===== src/rtl/contador_btn_ctrl_pkg.sv =====
// Shared definitions for the counter button front-end: debounce FSM state
// encodings and default timing values.
package contador_btn_ctrl_pkg;

  typedef enum logic [1:0] {
    ST_IDLE      = 2'd0,
    ST_DEB_PRESS = 2'd1,
    ST_PRESSED   = 2'd2,
    ST_DEB_REL   = 2'd3
  } btn_state_t;

  localparam int DEF_DEB_CYCLES = 4;
  localparam int DEF_REP_DELAY  = 16;
  localparam int DEF_REP_PERIOD = 4;

endpackage


===== src/rtl/contador_btn_ctrl_if.sv =====
// Button/step bundle between the board-side driver and the button sequencer.
// master: drives raw buttons and enable; slave: the sequencer producing steps.
interface contador_btn_ctrl_if;

  logic btn_up;
  logic btn_down;
  logic enable;
  logic step_up;
  logic step_down;
  logic conflict;
  logic up_held;
  logic down_held;

  modport master (
    output btn_up, btn_down, enable,
    input  step_up, step_down, conflict, up_held, down_held
  );

  modport slave (
    input  btn_up, btn_down, enable,
    output step_up, step_down, conflict, up_held, down_held
  );

endinterface


===== src/rtl/contador_btn_ctrl_btn_debounce.sv =====
// One pushbutton channel: 2-flop synchroniser, debounce FSM and, when
// AUTO_REPEAT_EN is defined, auto-repeat while the button stays pressed.
// strobe is a registered one-cycle accept pulse; held is the debounced level.
module btn_debounce
  import contador_btn_ctrl_pkg::*;
#(
  parameter int DEB_CYCLES = DEF_DEB_CYCLES,
  parameter int REP_DELAY  = DEF_REP_DELAY,
  parameter int REP_PERIOD = DEF_REP_PERIOD
) (
  input  logic clk,
  input  logic rst,
  input  logic btn,
  output logic strobe,
  output logic held
);

  localparam int CW = $clog2(DEB_CYCLES + 1);

  // Reject configurations the counters cannot honour.
  if (DEB_CYCLES < 1 || REP_PERIOD < 1 || REP_DELAY < 1) begin : g_bad_cfg
    $error("btn_debounce: DEB_CYCLES, REP_DELAY and REP_PERIOD must be >= 1");
  end

  logic          sync_p0;
  logic          sync_p1;
  btn_state_t    state;
  btn_state_t    state_nxt;
  logic [CW-1:0] cnt;
  logic [CW-1:0] cnt_nxt;
  logic          accept;
  logic          rep_fire;

  // Synchroniser: raw button -> sync_p0 -> sync_p1 (metastability guard).
  always_ff @(posedge clk or negedge rst) begin
    if (!rst) begin
      sync_p0 <= 1'b0;
      sync_p1 <= 1'b0;
    end else begin
      sync_p0 <= btn;
      sync_p1 <= sync_p0;
    end
  end

  // Debounce state and counter registers.
  always_ff @(posedge clk or negedge rst) begin
    if (!rst) begin
      state <= ST_IDLE;
      cnt   <= '0;
    end else begin
      state <= state_nxt;
      cnt   <= cnt_nxt;
    end
  end

  // Next-state: a level must be seen DEB_CYCLES times in a row to be taken;
  // the counter stops at its terminal value rather than wrapping.
  always_comb begin
    state_nxt = state;
    cnt_nxt   = cnt;
    accept    = 1'b0;
    case (state)
      ST_IDLE: begin
        if (sync_p1) begin
          if (DEB_CYCLES <= 1) begin
            state_nxt = ST_PRESSED;
            accept    = 1'b1;
          end else begin
            state_nxt = ST_DEB_PRESS;
            cnt_nxt   = CW'(1);
          end
        end
      end
      ST_DEB_PRESS: begin
        if (!sync_p1) begin
          state_nxt = ST_IDLE;
          cnt_nxt   = '0;
        end else if (cnt >= CW'(DEB_CYCLES - 1)) begin
          state_nxt = ST_PRESSED;
          cnt_nxt   = '0;
          accept    = 1'b1;
        end else begin
          cnt_nxt = cnt + CW'(1);
        end
      end
      ST_PRESSED: begin
        if (!sync_p1) begin
          if (DEB_CYCLES <= 1) begin
            state_nxt = ST_IDLE;
          end else begin
            state_nxt = ST_DEB_REL;
            cnt_nxt   = CW'(1);
          end
        end
      end
      ST_DEB_REL: begin
        if (sync_p1) begin
          state_nxt = ST_PRESSED;
          cnt_nxt   = '0;
        end else if (cnt >= CW'(DEB_CYCLES - 1)) begin
          state_nxt = ST_IDLE;
          cnt_nxt   = '0;
        end else begin
          cnt_nxt = cnt + CW'(1);
        end
      end
      default: begin
        state_nxt = ST_IDLE;
        cnt_nxt   = '0;
      end
    endcase
  end

`ifdef AUTO_REPEAT_EN
  localparam int RMAX = (REP_DELAY > REP_PERIOD) ? REP_DELAY : REP_PERIOD;
  localparam int RW   = $clog2(RMAX + 1);

  logic [RW-1:0] rep_cnt;
  logic          rep_phase;
  logic          rep_active;

  // Repeat timer only runs while the button stays pressed.
  assign rep_active = (state == ST_PRESSED) && sync_p1;
  assign rep_fire   = rep_active &&
                      (rep_phase ? (rep_cnt == RW'(REP_PERIOD - 1))
                                 : (rep_cnt == RW'(REP_DELAY - 1)));

  // Initial delay phase, then periodic phase; cleared on leaving PRESSED.
  always_ff @(posedge clk or negedge rst) begin
    if (!rst) begin
      rep_cnt   <= '0;
      rep_phase <= 1'b0;
    end else if (!rep_active) begin
      rep_cnt   <= '0;
      rep_phase <= 1'b0;
    end else if (rep_fire) begin
      rep_cnt   <= '0;
      rep_phase <= 1'b1;
    end else begin
      rep_cnt <= rep_cnt + RW'(1);
    end
  end
`else
  assign rep_fire = 1'b0;
`endif

  // Accept/repeat strobe register.
  always_ff @(posedge clk or negedge rst) begin
    if (!rst) begin
      strobe <= 1'b0;
    end else begin
      strobe <= accept | rep_fire;
    end
  end

  assign held = (state == ST_PRESSED) || (state == ST_DEB_REL);

endmodule


===== src/rtl/contador_btn_ctrl.sv =====
// Front-end sequencer for the 4-bit up/down counter: debounces the UP/DOWN
// buttons, arbitrates simultaneous accepts and emits registered one-cycle
// step pulses. Optional auto-repeat is enabled with the AUTO_REPEAT_EN macro.
module contador_btn_ctrl
  import contador_btn_ctrl_pkg::*;
#(
  parameter int DEB_CYCLES = DEF_DEB_CYCLES,
  parameter int REP_DELAY  = DEF_REP_DELAY,
  parameter int REP_PERIOD = DEF_REP_PERIOD
) (
  input logic                clk,
  input logic                rst,
  contador_btn_ctrl_if.slave bus
);

  logic up_strobe;
  logic up_level;
  logic down_strobe;
  logic down_level;
  logic step_up_p0;
  logic step_down_p0;
  logic conflict_p0;
  logic up_held_p0;
  logic down_held_p0;

  btn_debounce #(
    .DEB_CYCLES (DEB_CYCLES),
    .REP_DELAY  (REP_DELAY),
    .REP_PERIOD (REP_PERIOD)
  ) u_up (
    .clk    (clk),
    .rst    (rst),
    .btn    (bus.btn_up),
    .strobe (up_strobe),
    .held   (up_level)
  );

  btn_debounce #(
    .DEB_CYCLES (DEB_CYCLES),
    .REP_DELAY  (REP_DELAY),
    .REP_PERIOD (REP_PERIOD)
  ) u_down (
    .clk    (clk),
    .rst    (rst),
    .btn    (bus.btn_down),
    .strobe (down_strobe),
    .held   (down_level)
  );

  // Arbiter + enable gate: a tie drops both steps and flags a conflict,
  // which is reported even while stepping is disabled.
  always_ff @(posedge clk or negedge rst) begin
    if (!rst) begin
      step_up_p0   <= 1'b0;
      step_down_p0 <= 1'b0;
      conflict_p0  <= 1'b0;
      up_held_p0   <= 1'b0;
      down_held_p0 <= 1'b0;
    end else begin
      step_up_p0   <= bus.enable & up_strobe & ~down_strobe;
      step_down_p0 <= bus.enable & down_strobe & ~up_strobe;
      conflict_p0  <= up_strobe & down_strobe;
      up_held_p0   <= up_level;
      down_held_p0 <= down_level;
    end
  end

  assign bus.step_up   = step_up_p0;
  assign bus.step_down = step_down_p0;
  assign bus.conflict  = conflict_p0;
  assign bus.up_held   = up_held_p0;
  assign bus.down_held = down_held_p0;

endmodule

===== src/flat_wrapper.sv =====
// flat-port wrapper written by rule: the top's interface ports become plain ports
module contador_btn_ctrl_flat import contador_btn_ctrl_pkg::*;
#(
  parameter int DEB_CYCLES = DEF_DEB_CYCLES,
  parameter int REP_DELAY  = DEF_REP_DELAY,
  parameter int REP_PERIOD = DEF_REP_PERIOD
)
  (clk, rst, bus_btn_up, bus_btn_down, bus_enable, bus_step_up, bus_step_down, bus_conflict, bus_up_held, bus_down_held);
  contador_btn_ctrl_if bus_i ();
  input logic clk;
  input logic rst;
  input wire logic [$bits(bus_i.btn_up)-1:0] bus_btn_up;
  input wire logic [$bits(bus_i.btn_down)-1:0] bus_btn_down;
  input wire logic [$bits(bus_i.enable)-1:0] bus_enable;
  output wire logic [$bits(bus_i.step_up)-1:0] bus_step_up;
  output wire logic [$bits(bus_i.step_down)-1:0] bus_step_down;
  output wire logic [$bits(bus_i.conflict)-1:0] bus_conflict;
  output wire logic [$bits(bus_i.up_held)-1:0] bus_up_held;
  output wire logic [$bits(bus_i.down_held)-1:0] bus_down_held;
  assign bus_i.btn_up = bus_btn_up;
  assign bus_i.btn_down = bus_btn_down;
  assign bus_i.enable = bus_enable;
  assign bus_step_up = bus_i.step_up;
  assign bus_step_down = bus_i.step_down;
  assign bus_conflict = bus_i.conflict;
  assign bus_up_held = bus_i.up_held;
  assign bus_down_held = bus_i.down_held;
  contador_btn_ctrl #(.DEB_CYCLES(DEB_CYCLES), .REP_DELAY(REP_DELAY), .REP_PERIOD(REP_PERIOD)) u_core (.clk(clk), .rst(rst), .bus(bus_i));
endmodule

===== config.mk =====
export PLATFORM = ihp-sg13g2
export DESIGN_NAME = contador_btn_ctrl_flat
export DESIGN_NICKNAME = d
export VERILOG_FILES = /design/src/rtl/contador_btn_ctrl_pkg.sv /design/src/rtl/contador_btn_ctrl_if.sv /design/src/rtl/contador_btn_ctrl_btn_debounce.sv /design/src/rtl/contador_btn_ctrl.sv /design/src/flat_wrapper.sv
export SDC_FILE = /design/constraint.sdc
export NUM_CORES = 1
export LEC_CHECK = 0
export BUFFER_PORTS_ARGS = -buffer_cell sg13g2_buf_2
export CAP_MARGIN = 20
export CORE_UTILIZATION = 29
export DETAILED_ROUTE_END_ITERATION = 8
export HOLD_SLACK_MARGIN = 0.02
export MAX_ROUTING_LAYER = Metal4
export PLACE_DENSITY_LB_ADDON = 0.1
export SLEW_MARGIN = 25
export SYNTH_ARGS = -nofsm -noshare
export SYNTH_HDL_FRONTEND = slang
export SYNTH_SLANG_ARGS = --single-unit
export TNS_END_PERCENT = 100

===== constraint.sdc =====
create_clock -name clk -period 1.8 [get_ports clk]
set_clock_uncertainty 0.15 [all_clocks]
set_input_delay 0.18 -clock clk [delete_from_list [all_inputs] [get_ports clk]]
set_output_delay 0.18 -clock clk [all_outputs]
set_load 0.1 [all_outputs]

Word level (Yosys, flattened, before mapping)
Index checks and enable logic that the tools add are counted.

storage, ports and cells
  flip-flop bits (word level) = 21

operators by class
  add/subtract/negate cells = 2
  order comparisons = 2
  eq/ne operators = 14
  muxes and demuxes = 32
  bitwise logic cells = 7
  reduce and logical (&&, ||, !) cells = 8

operators with widths
  kind                 number
  $mux 3               10
  $mux 2               12
  $pmux 3 s4           2
  $pmux 2 s4           2
  $ne 3x3->1 const B   4
  $eq 2x2->1 const B   4
  $ne 2x2->1 const B   4
  $reduce_and 4->1     2
  $add 3x1->3 const B  2
  $ge 3x2->1 const B   2
  $mux 1               6
  $and 1x1->1          5
  $eq 2x1->1 const B   2
  $logic_not 2->1      2
  $reduce_and 2->1     2
  $logic_or 1x1->1     2
  $not 1->1            2

Depth between registers and ports, before layout
Gate-level depths: netlist of run 1.

  depth in word-level cells = 4
  gate-level depth with buffers = 3
  mapped depth without buffers = 3

Cells and area by module
From an unflattened synthesis of run 1, not the netlist that was laid out.

second synthesis, totals
  cells, all modules = 52
  area, all modules = 1,250.1 um^2

by module, submodules not included
  module             instances  cells an instance  area an instance (um^2)
  btn_debounce       2          21                 475.4
  contador_btn_ctrl  1          10                 299.4

Least setup slack after synthesis of run 1
OpenSTA, ideal clock, no wires.

  kind = flip-flop to flip-flop
  start point = register u_core.u_up.state[1]
  end point = register u_core.u_up.cnt[1]
  arrival time = 0.485 ns
  data required time = 1.522 ns
  setup slack = 1.038 ns
  stages on the path, launching flop included = 4
  path buffers = 0
  cells stage by stage = dfrbpq_1 xor2_1 nand3_1 o21ai_1

on the way
  longest elaborated chain between the ends = 3

RTL lines
  item                                           RTL line                              source
  start: declaration                             contador_btn_ctrl_btn_debounce.sv:27  btn_state_t state;
  start signal: assignment                       contador_btn_ctrl_btn_debounce.sv:51  state <= state_nxt;
  $eq 2x2->1 or $logic_not 2->1 (tied branches)  contador_btn_ctrl_btn_debounce.sv:62  case (state)
  $ne 2x2->1 (no line)                           --
  $reduce_and 2->1 (no line)                     --
  end signal: assignment                         contador_btn_ctrl_btn_debounce.sv:52  cnt <= cnt_nxt;
  end: declaration                               contador_btn_ctrl_btn_debounce.sv:29  logic [CW-1:0] cnt;

Several ways; a longest one is shown, not always the timed one.
A chain may end at the register's enable or synchronous reset.

Worst setup path in the final report of run 1
  start point = register u_core.down_held_p0, in the netlist u_core.bus.down_held
  end point = output port bus_down_held

RTL lines
  item                      RTL line                 source
  start: declaration        contador_btn_ctrl.sv:24  logic down_held_p0;
  start signal: assignment  contador_btn_ctrl.sv:64  down_held_p0 <= down_level;
  end: declaration          flat_wrapper.sv:19       output wire logic [$bits(bus_i.down_held)-1:0] bus_down_held;

No word-level cell between the ends.

==> results.py, run 1 <==
metrics = {
    "synth": {
        "synth_xor_area_share_pct": 4.776,
        "synth_compound_area_share_pct": 4.478,
        "ys_types": 12,
        "synth_seq_cells": 19,
        "synth_comb_area_leader": "simple AND/OR/NAND/NOR gates",
        "avgSynthCellArea_sq_um": 24.31,
        "syn_inst": 50,
        "synth.mux.area_fraction_pct": 0,
        "synth_nets": 55,
        "ys_warn_count": 1,
        "ys_seq_area_share_pct": 76.57,
        "syn_area_sq_um": 1216,
        "synthSimpleGateAreaFrac_pct": 12.39,
    },
    "critical_path": {
        "critPathTopFamily": "buffers and inverters",
        "required_ns": 1.47,
        "cpPeakStageDelay_ns": 0.21,
        "crit_arrival_ns": 0.58,
        "end_kind": "primary output",
        "path_buf_inv": 1,
        "endpoint": "bus_down_held",
        "r2r_cells": 3,
        "worstPathCellList": "buf_2",
        "r2r-start": "u_core.u_down.state[1]",
        "path_depth": 1,
        "crit_fanout": 1,
        "crit_slowest_cell": "buf_2",
        "reg2reg_to": "u_core.u_down.cnt[1]",
        "ff2ff_setup_slack_ns": 0.94,
        "worst-setup-path-type": "flip-flop to primary output",
        "critPathLaunchType": "flip-flop",
        "critPathLaunch": "u_core.bus.down_held",
    },
    "die": {
        "die_h_microns": 99.75,
        "rows": 16,
        "core_sq_um": 3890,
        "die_x_microns": 99.75,
        "fp.dieArea_sq_um": 9949,
        "io_pins": 10,
        "num_tap_cells": 0,
        "start_util_pct": 31.25,
    },
    "placement": {
        "place.port_buffers": 9,
        "gp_congestion": 0.5674,
        "hpwl_microns": 1004,
    },
    "layout": {
        "nets": 76,
        "final_util_pct": 36.29,
        "diodes": 0,
        "syn_to_final_growth_pct": 16.12,
        "drive_above_1_share_pct": 20.00,
    },
    "route": {
        "route.metal4.wl_microns": 0,
        "drt-wirelength-per-cell_microns": 20.04,
        "wl_metal2_microns": 709,
        "first_pass_iters": 2,
        "vias": 381,
        "drc_errors": 0,
        "top_layer": "Metal3",
        "drtAntennaViolNets": 0,
        "dr.first_iter.drc_count": 25,
        "dr_wl_metal3_microns": 694,
        "viasPerCell": 5.443,
        "wirelength_microns": 1403,
    },
    "cts": {
        "htree_num_levels": 2,
        "insertion_delay_ns": 0.18,
        "cts-root-buf": "buf_2",
        "cts_inserted_buffers": 5,
        "clk_pin_slew_ns": 0.05,
        "clock-sinks": 19,
        "clk_path_buf_depth": 2,
        "postCtsResizedCells": 0,
        "cts_tree": "built",
    },
    "pwr": {
        "seqPwrFrac_pct": 69.4,
        "power_frac_clock_pct": 12.8,
        "power.switching_w": 0.0002586,
        "leakagePower_nw": 161.3,
        "power_density_nw_per_um2": 777.5,
        "comb_power_share_pct": 17.8,
        "vdd_ir_drop_max_v": 0.002516,
        "intPower_w": 0.0008388,
        "swShare_pct": 23.57,
    },
    "sta": {
        "hold-worst-slack_ns": 0.05100,
        "min_period_ns": 0.9101,
        "fanout_violations": 0,
        "fin_crit_sh_pct": 50.56,
        "slew_violations": 0,
        "grt_setup_unrepaired": "false",
        "tns_ns": 0,
        "final_hold_viol_count": 0,
        "setup_viol": 0,
        "fmax_ghz": 1.099,
        "slew_headroom_pct": 91.37,
        "worst_slew_pin_slew_ns": 0.2164,
    },
    "job": {
        "drv_cap": 0,
    },
    "grt": {
        "grt.total_usage_pct": 3.360,
        "antenna_found_initial": 0,
        "grt_pass1_wl_microns": 2361,
        "grt-ovfl-total": 0,
        "grt_max_degree": 9,
        "first_global_vias": 387,
    },
    "hold_path": {
        "hold_path_class": "flip-flop to flip-flop",
    },
    "outcome": {
        "outcome": "complete, no violations",
    },
}
-- power groups by stage --
stage | registers, W | clock network (W) | logic (W)
final | 0.000761 | 0.000141 | 0.000195
after global routing | 0.000771 | 0.000164 | 0.000210
after CTS | 0.000763 | 0.000145 | 0.000197
after detailed placement | 0.000770 | 0 | 0.000194
after global placement | 0.000772 | 0 | 0.000194
after floorplan | 0.000830 | 0 | 0.0000850
-- synthesized netlist by cell type --
cell,instances,area (sq um)
nor3_1,3,27.22
dfrbpq_1,19,930.8
nand3_1,4,36.29
and2_1,3,27.22
inv_1,4,21.77
a21oi_1,2,18.14
nor2_1,2,14.52
xor2_1,4,58.06
o21ai_1,4,36.29
nand2b_1,2,18.14
nand2_1,2,14.52
and3_1,1,12.70
-- cells by family after synthesis --
kind of cell	Yosys count
buffers and inverters	4
AOI/OAI and AO/OA	6
xor gates and xnor gates	4
DFF	19
and+or+nand+nor	17
-- cell type report --
cell class | instances | area, sq um
fill | 245 | 2478
sequential | 19 | 930.8
multi-input combinational | 27 | 263.1
timing repair buffer | 14 | 145.2
clock buffer | 5 | 45.36
inverter | 4 | 21.77
clock inverter | 1 | 5.443
-- stage by stage --
step / setup WS [ns] / instances / instance area (sq um) / power (W)
4_1_cts: 0.8696 / 70 / 1412 / 0.001105
5_1_grt: 0.8365 / 70 / 1412 / 0.001145
3_5_place_dp: 0.9562 / 61 / 1312 / 0.0009640
2_1_floorplan: 1.038 / 50 / 1216 / 0.0009151
6_report: 0.8899 / 70 / 1412 / 0.001098
3_3_place_gp: 0.9447 / 61 / 1312 / 0.0009655
-- layout by cell type (no fill, tap or decap) --
master,instances
dfrbpq_1,19
nand2_1,2
nor3_1,3
a21oi_1,2
and2_1,3
and3_1,1
nand3_1,4
dlygate4sd3_1,3
buf_2,14
buf_1,2
nand2b_1,2
xor2_1,4
nor2_1,2
o21ai_1,4
inv_1,5
-- flip-flops by register name, summed over array words and instances, names as in the netlist --
signal / cells
u_core.bus.conflict: 1
u_core.bus.down_held: 1
u_core.bus.step_down: 1
u_core.bus.step_up: 1
u_core.bus.up_held: 1
u_core.u_down.cnt: 2
u_core.u_down.state: 2
u_core.u_down.strobe: 1
u_core.u_down.sync_p0: 1
u_core.u_down.sync_p1: 1
u_core.u_up.cnt: 2
u_core.u_up.state: 2
u_core.u_up.strobe: 1
u_core.u_up.sync_p0: 1
u_core.u_up.sync_p1: 1
-- per-layer routing --
layer,vias up,global-route usage (%)
Metal5,-,-
Metal4,0,0
Metal3,0,4.050
Metal2,163,5.809
Metal1,218,-
-- how the worst min path moves through the flow --
stage | end | startpoint | depth (start not counted)
2_1_floorplan | u_core.u_down.sync_p1 | u_core.u_down.sync_p0 | 0
3_3_place_gp | u_core.u_up.sync_p1 | u_core.u_up.sync_p0 | 0
3_5_place_dp | u_core.u_up.sync_p1 | u_core.u_up.sync_p0 | 0
4_1_cts | u_core.u_up.sync_p1 | u_core.u_up.sync_p0 | 0
5_1_grt | u_core.u_up.sync_p1 | u_core.u_up.sync_p0 | 0
6_report | u_core.u_down.sync_p1 | u_core.u_down.sync_p0 | 0
-- repair_timing --
action                     4_1_cts  5_1_grt
setup buffers                    0        0
setup endpoints to repair        0        0
hold endpoints to repair         4        0
hold buffers                     3        0
Power figures use the tool's default switching activity.
==> run 2, diff against run 1 <==
--- a/config.mk
+++ b/config.mk
@@ -5,6 +5,7 @@
 export SDC_FILE = /design/constraint.sdc
 export NUM_CORES = 1
 export LEC_CHECK = 0
+export ABC_AREA = 1
 export BUFFER_PORTS_ARGS = -buffer_cell sg13g2_buf_2
 export CAP_MARGIN = 20
 export CORE_UTILIZATION = 29
==> constraint.sdc (replaced) <==
create_clock -name clk -period 0.95 [get_ports clk]
set_clock_uncertainty 0.15 [all_clocks]
set_input_delay 0.095 -clock clk [delete_from_list [all_inputs] [get_ports clk]]
set_output_delay 0.095 -clock clk [all_outputs]
set_load 0.1 [all_outputs]
==> results.py, run 2 <==
metrics = {
    "outcome": {
        "outcome": "complete, no violations",
    },
    "critical_path": {
        "crit_slowest_cell": "dlygate4sd3_1",
        "worst-setup-path-type": "input pin to asynchronous set/reset pin",
        "cpPeakStageDelay_ns": 0.34,
        "worstPathCellList": "dlygate4sd3_1, buf_2, buf_4",
        "crit_fanout": 8,
        "critPathLaunchType": "input pin",
        "crit_arrival_ns": 0.74,
        "end_kind": "asynchronous set/reset pin",
        "path_buf_inv": 3,
        "reg2reg_to": "u_core.u_up.cnt[1]",
        "r2r_cells": 3,
        "ff2ff_setup_slack_ns": 0.15,
        "critPathTopFamily": "buffers and inverters",
        "r2r-start": "u_core.u_up.state[1]",
        "required_ns": 0.85,
    },
    "sta": {
        "final_hold_viol_count": 0,
        "setup_viol": 0,
        "fmax_ghz": 1.198,
        "slew_violations": 0,
        "grt_setup_unrepaired": "false",
        "tns_ns": 0,
        "min_period_ns": 0.8350,
        "fin_crit_sh_pct": 87.90,
        "worst_slew_pin_slew_ns": 0.2137,
        "slew_headroom_pct": 91.48,
        "fanout_violations": 0,
    },
    "pwr": {
        "seqPwrFrac_pct": 67.7,
        "power.switching_w": 0.0005280,
        "intPower_w": 0.001594,
        "vdd_ir_drop_max_v": 0.007153,
        "power_density_nw_per_um2": 1406,
        "swShare_pct": 24.89,
        "comb_power_share_pct": 19.7,
        "power_frac_clock_pct": 12.6,
        "leakagePower_nw": 178.3,
    },
    "synth": {
        "ys_types": 12,
        "yosys-top-cells-count": "19 x dfrbpq_1, 11 x inv_1, 7 x nand2_1",
        "synth_top_cell_area_share_pct": 72.25,
        "ys.flop_type": "dfrbpq_1",
        "syn_inst": 61,
        "avgSynthCellArea_sq_um": 21.12,
        "synth_most_common_cell": "dfrbpq_1",
        "synth_top_area_cell": "dfrbpq_1",
        "ys_warn_count": 1,
        "synth_seq_cells": 19,
        "syn_area_sq_um": 1288,
        "ys_seq_area_share_pct": 72.25,
        "synth_nets": 66,
        "synthTopCellsByArea": "dfrbpq_1 72%, inv_1 4.6%, a21oi_1 4.2%, nand2_1 3.9%, nand3_1 2.8%",
    },
    "route": {
        "dr.first_iter.drc_count": 19,
        "first_pass_iters": 4,
        "drc_errors": 0,
        "viasPerCell": 5.146,
        "drtAntennaViolNets": 0,
        "drt-wirelength-per-cell_microns": 17.91,
        "wirelength_microns": 1469,
        "vias": 422,
    },
    "layout": {
        "stdcell_count": 82,
        "diodes": 0,
        "mostFrequentLayoutCells": "19 x dfrbpq_1, 15 x buf_2, 12 x inv_1",
        "mostFrequentLayoutCell": "dfrbpq_1",
        "nets": 88,
        "syn_to_final_growth_pct": 17.18,
        "drive_above_1_share_pct": 21.95,
    },
    "hold_path": {
        "min_to": "u_core.u_down.sync_p1",
        "hp-start": "u_core.u_down.sync_p0",
        "hold_path_class": "flip-flop to flip-flop",
        "holdPathStages": 0,
    },
    "die": {
        "fp.dieArea_sq_um": 10330,
        "die_h_microns": 101.7,
        "num_tap_cells": 0,
        "die_x_microns": 101.7,
        "rows": 17,
        "core_sq_um": 4257,
        "io_pins": 10,
        "start_util_pct": 30.26,
    },
    "cts": {
        "clock-sinks": 19,
        "cts-root-buf": "buf_2",
        "cts_tree": "built",
        "clk_path_buf_depth": 2,
        "cts_inserted_buffers": 5,
        "htree_num_levels": 2,
        "postCtsResizedCells": 0,
        "insertion_delay_ns": 0.18,
        "clk_pin_slew_ns": 0.06,
    },
    "job": {
        "drv_cap": 0,
    },
    "grt": {
        "grt-ovfl-total": 0,
        "grt.total_usage_pct": 3.294,
        "grt_max_degree": 9,
        "grt_pass1_wl_microns": 2476,
        "first_global_vias": 449,
        "antenna_found_initial": 0,
    },
    "placement": {
        "hpwl_microns": 1096,
        "place.port_buffers": 9,
        "place_inst": 72,
        "gp_congestion": 0.5688,
    },
}
==> run 2: cell count changes in the layout (fill, tap and decap cells not counted), moves of 2 or more <==
cell	delta
inv_1	+7
nand2_1	+5
a21oi_1	+4
and2_1	-3
buf_1	-2
nand2_2	+2
nor2_1	-2
o21ai_1	-2
xnor2_1	+2
xor2_1	-2
==> run 2: how the worst max path moves through the flow <==
stage	cells past startpoint	end	slack, ns	start
after floorplan	3	u_core.u_up.cnt[1]	0.23	u_core.u_up.state[1]
after global placement	3	u_core.u_up.cnt[1]	0.16	u_core.u_up.state[1]
after detailed placement	3	u_core.u_up.cnt[1]	0.15	u_core.u_up.state[1]
after CTS	3	u_core.u_down.sync_p0	0.10	rst
after global routing	3	u_core.u_up.cnt[1]	0.08	u_core.u_up.state[1]
final	3	u_core.u_up.cnt[0]	0.11	rst
==> run 2: layout make-up <==
| cell class | instances | area, sq um |
|---|---|---|
| clock inverter | 1 | 5.443 |
| timing repair buffer | 15 | 170.6 |
| fill | 276 | 2747 |
| clock buffer | 5 | 45.36 |
| sequential | 19 | 930.8 |
| inverter | 11 | 59.88 |
| multi-input combinational | 31 | 297.6 |
==> run 2: through the flow <==
| step | util [%] | hold WS [ns] | area [sq um] | worst slack [ns] | power, W |
|---|---|---|---|---|---|
| after floorplan | - | -0.02277 | 1288 | 0.2290 | 0.001767 |
| after global placement | 32.74 | 0.03522 | 1393 | 0.1584 | 0.001876 |
| after detailed placement | 32.74 | 0.03422 | 1393 | 0.1468 | 0.001871 |
| after CTS | 35.46 | 0.05090 | 1510 | 0.1014 | 0.002150 |
| after global routing | 35.46 | 0.05661 | 1510 | 0.08200 | 0.002233 |
| final | 35.46 | 0.04977 | 1510 | 0.1150 | 0.002122 |
==> run 2: cell families after synthesis <==
logic type | after synthesis | share of synthesized area (%)
flops | 19 | 72.25
simple gates | 19 | 12.96
buf+inv | 11 | 4.648
compound gates | 8 | 5.634
xor+xnor | 4 | 4.507
==> run 2: power groups by stage <==
stage / logic (W) / clock network (W) / registers (W)
2_1_floorplan: 0.000198 / 0 / 0.00157
3_3_place_gp: 0.000420 / 0 / 0.00146
3_5_place_dp: 0.000412 / 0 / 0.00146
4_1_cts: 0.000425 / 0.000286 / 0.00144
5_1_grt: 0.000460 / 0.000318 / 0.00145
6_report: 0.000418 / 0.000268 / 0.00144
==> run 2: per-layer routing <==
metal | wire [microns] | vias to the layer above | track usage [%]
Metal1 | - | 252 | -
Metal3 | 730 | 0 | 4.267
Metal4 | 0 | 0 | 0
Metal2 | 739 | 170 | 5.261
Metal5 | 0 | - | -
==> run 2: what timing repair did <==
action	in CTS	in global routing
setup buffers	0	0
endpoints found under the hold margin	10	0
setup endpoints to repair	0	0
hold buffers	4	0
==> run 3, diff against run 2 <==
--- a/config.mk
+++ b/config.mk
@@ -9,7 +9,9 @@
 export BUFFER_PORTS_ARGS = -buffer_cell sg13g2_buf_2
 export CAP_MARGIN = 20
 export CORE_UTILIZATION = 29
+export CTS_BUF_LIST = sg13g2_buf_2 sg13g2_buf_4 sg13g2_buf_8
 export DETAILED_ROUTE_END_ITERATION = 8
+export GPL_TIMING_DRIVEN = 0
 export HOLD_SLACK_MARGIN = 0.02
 export MAX_ROUTING_LAYER = Metal4
 export PLACE_DENSITY_LB_ADDON = 0.1
==> constraint.sdc (replaced) <==
create_clock -name clk -period 0.8 [get_ports clk]
set_clock_uncertainty 0.15 [all_clocks]
set_input_delay 0.08 -clock clk [delete_from_list [all_inputs] [get_ports clk]]
set_output_delay 0.08 -clock clk [all_outputs]
set_load 0.1 [all_outputs]
==> results.py, run 3 (synthesis gave the netlist of run 2 again) <==
metrics = {
    "critical_path": {
        "r2r_cells": 3,
        "required_ns": 0.73,
        "r2r-start": "u_core.u_down.state[1]",
        "worstPathCellList": "xnor2_1, nand3_1, nand2_1",
        "critPathLaunchType": "flip-flop",
        "end_kind": "flip-flop",
        "crit_fanout": 5,
        "crit_slowest_cell": "dfrbpq_2",
        "cpPeakStageDelay_ns": 0.23,
        "worst-setup-path-type": "flip-flop to flip-flop",
        "crit_arrival_ns": 0.70,
        "critPathLaunch": "u_core.u_down.state[1]",
    },
    "cts": {
        "cts_inserted_buffers": 5,
        "insertion_delay_ns": 0.19,
        "htree_num_levels": 2,
        "clk_pin_slew_ns": 0.06,
        "cts_tree": "built",
        "cts-root-buf": "buf_2",
        "clock-sinks": 19,
        "clk_path_buf_depth": 2,
    },
    "sta": {
        "fmax_ghz": 1.299,
        "setup_viol": 0,
        "worst_slew_pin_slew_ns": 0.2235,
        "hold-worst-slack_ns": 0.04477,
        "min_period_ns": 0.7699,
        "fanout_violations": 0,
        "fin_ws_ns": 0.03010,
        "final_hold_viol_count": 0,
        "slew_violations": 0,
        "grt_setup_unrepaired": "true",
        "slew_headroom_pct": 91.09,
        "fin_crit_sh_pct": 96.24,
    },
    "placement": {
        "hpwl_microns": 1105,
        "dpl_worst_slack_ns": -0.07362,
        "place.port_buffers": 9,
        "gp_congestion": 0.5681,
    },
    "route": {
        "first_pass_iters": 2,
        "drc_errors": 0,
        "drt-wirelength-per-cell_microns": 19.12,
        "vias": 430,
        "dr.first_iter.drc_count": 19,
        "viasPerCell": 5.059,
        "wirelength_microns": 1625,
        "drtAntennaViolNets": 0,
    },
    "grt": {
        "grt_max_degree": 9,
        "grt-ovfl-total": 0,
        "first_global_vias": 463,
        "antenna_found_initial": 0,
        "grt.total_usage_pct": 3.643,
        "grt_pass1_wl_microns": 2664,
    },
    "die": {
        "core_sq_um": 4257,
        "rows": 17,
        "start_util_pct": 30.26,
        "io_pins": 10,
        "die_h_microns": 101.7,
        "num_tap_cells": 0,
        "fp.dieArea_sq_um": 10330,
        "die_x_microns": 101.7,
    },
    "hold_path": {
        "hold_path_class": "input pin to asynchronous set/reset pin",
    },
    "pwr": {
        "total_power_w": 0.002651,
        "power_density_nw_per_um2": 1671,
        "leakagePower_nw": 172.2,
        "vdd_ir_drop_max_v": 0.01368,
    },
    "outcome": {
        "outcome": "complete, no violations",
    },
    "layout": {
        "mostFrequentLayoutCell": "dfrbpq_1",
        "syn_to_final_growth_pct": 23.10,
        "nets": 91,
        "drive_above_1_share_pct": 27.06,
        "mostFrequentLayoutCells": "14 x dfrbpq_1, 11 x inv_1, 9 x buf_2",
        "diodes": 0,
    },
    "job": {
        "drv_cap": 0,
    },
}
-- run 3: worst paths after layout --
check,slack [ns],endpoint
max in group asynchronous,0.16,u_core.bus.step_down
setup / recovery,0.03,u_core.u_down.cnt[1]
hold reg to reg,0.05,u_core.u_up.sync_p1
hold / removal,0.04,u_core.u_up.strobe
setup reg to reg,0.03,u_core.u_down.cnt[1]
min in group clk,0.05,u_core.u_up.sync_p1
-- run 3: through the flow --
stage          cell area (sq um)   TNS, ns  cells  util, %
6_report                    1586         0     85    37.25
5_1_grt                     1586  -0.02679     85    37.25
4_1_cts                     1528         0     83    35.89
3_5_place_dp                1392    -1.161     73    32.69
3_3_place_gp                1370         0     70    32.18
2_1_floorplan               1288         0     61        -
-- run 3: area by class of cell --
| class | instances | area, sq um |
|---|---|---|
| Inverter | 11 | 61.69 |
| Multi-Input combinational cell | 31 | 304.8 |
| Clock inverter | 1 | 5.443 |
| Fill cell | 282 | 2671 |
| Timing Repair Buffer | 18 | 228.6 |
| Clock buffer | 5 | 45.36 |
| Sequential cell | 19 | 939.9 |
-- run 3: what timing repair did --
action	CTS	global route
setup endpoints to repair	6	9
hold buffers	3	0
setup buffers	1	2
pin swaps	1	4
hold endpoints to repair	4	0
resized for setup	6	9
cloned	0	0
-- run 3: power by group --
group	internal (W)	switching, W
Sequential	0.00162	0.000118
Combinational	0.000237	0.000354
Clock	0.000128	0.000198
-- run 3: critical path, delay by kind of cell (launching register included) --
family | cells | cell delay (ns)
flip-flops | 1 | 0.23
XOR/XNOR | 1 | 0.14
AND/OR/NAND/NOR | 2 | 0.14
-- run 3: per-layer routing --
metal / up-vias / track usage, % / wire, microns
Metal1: 258 / - / -
Metal2: 172 / 6.247 / 841
Metal3: 0 / 4.405 / 784
Metal4: 0 / 0 / 0
Metal5: - / - / 0
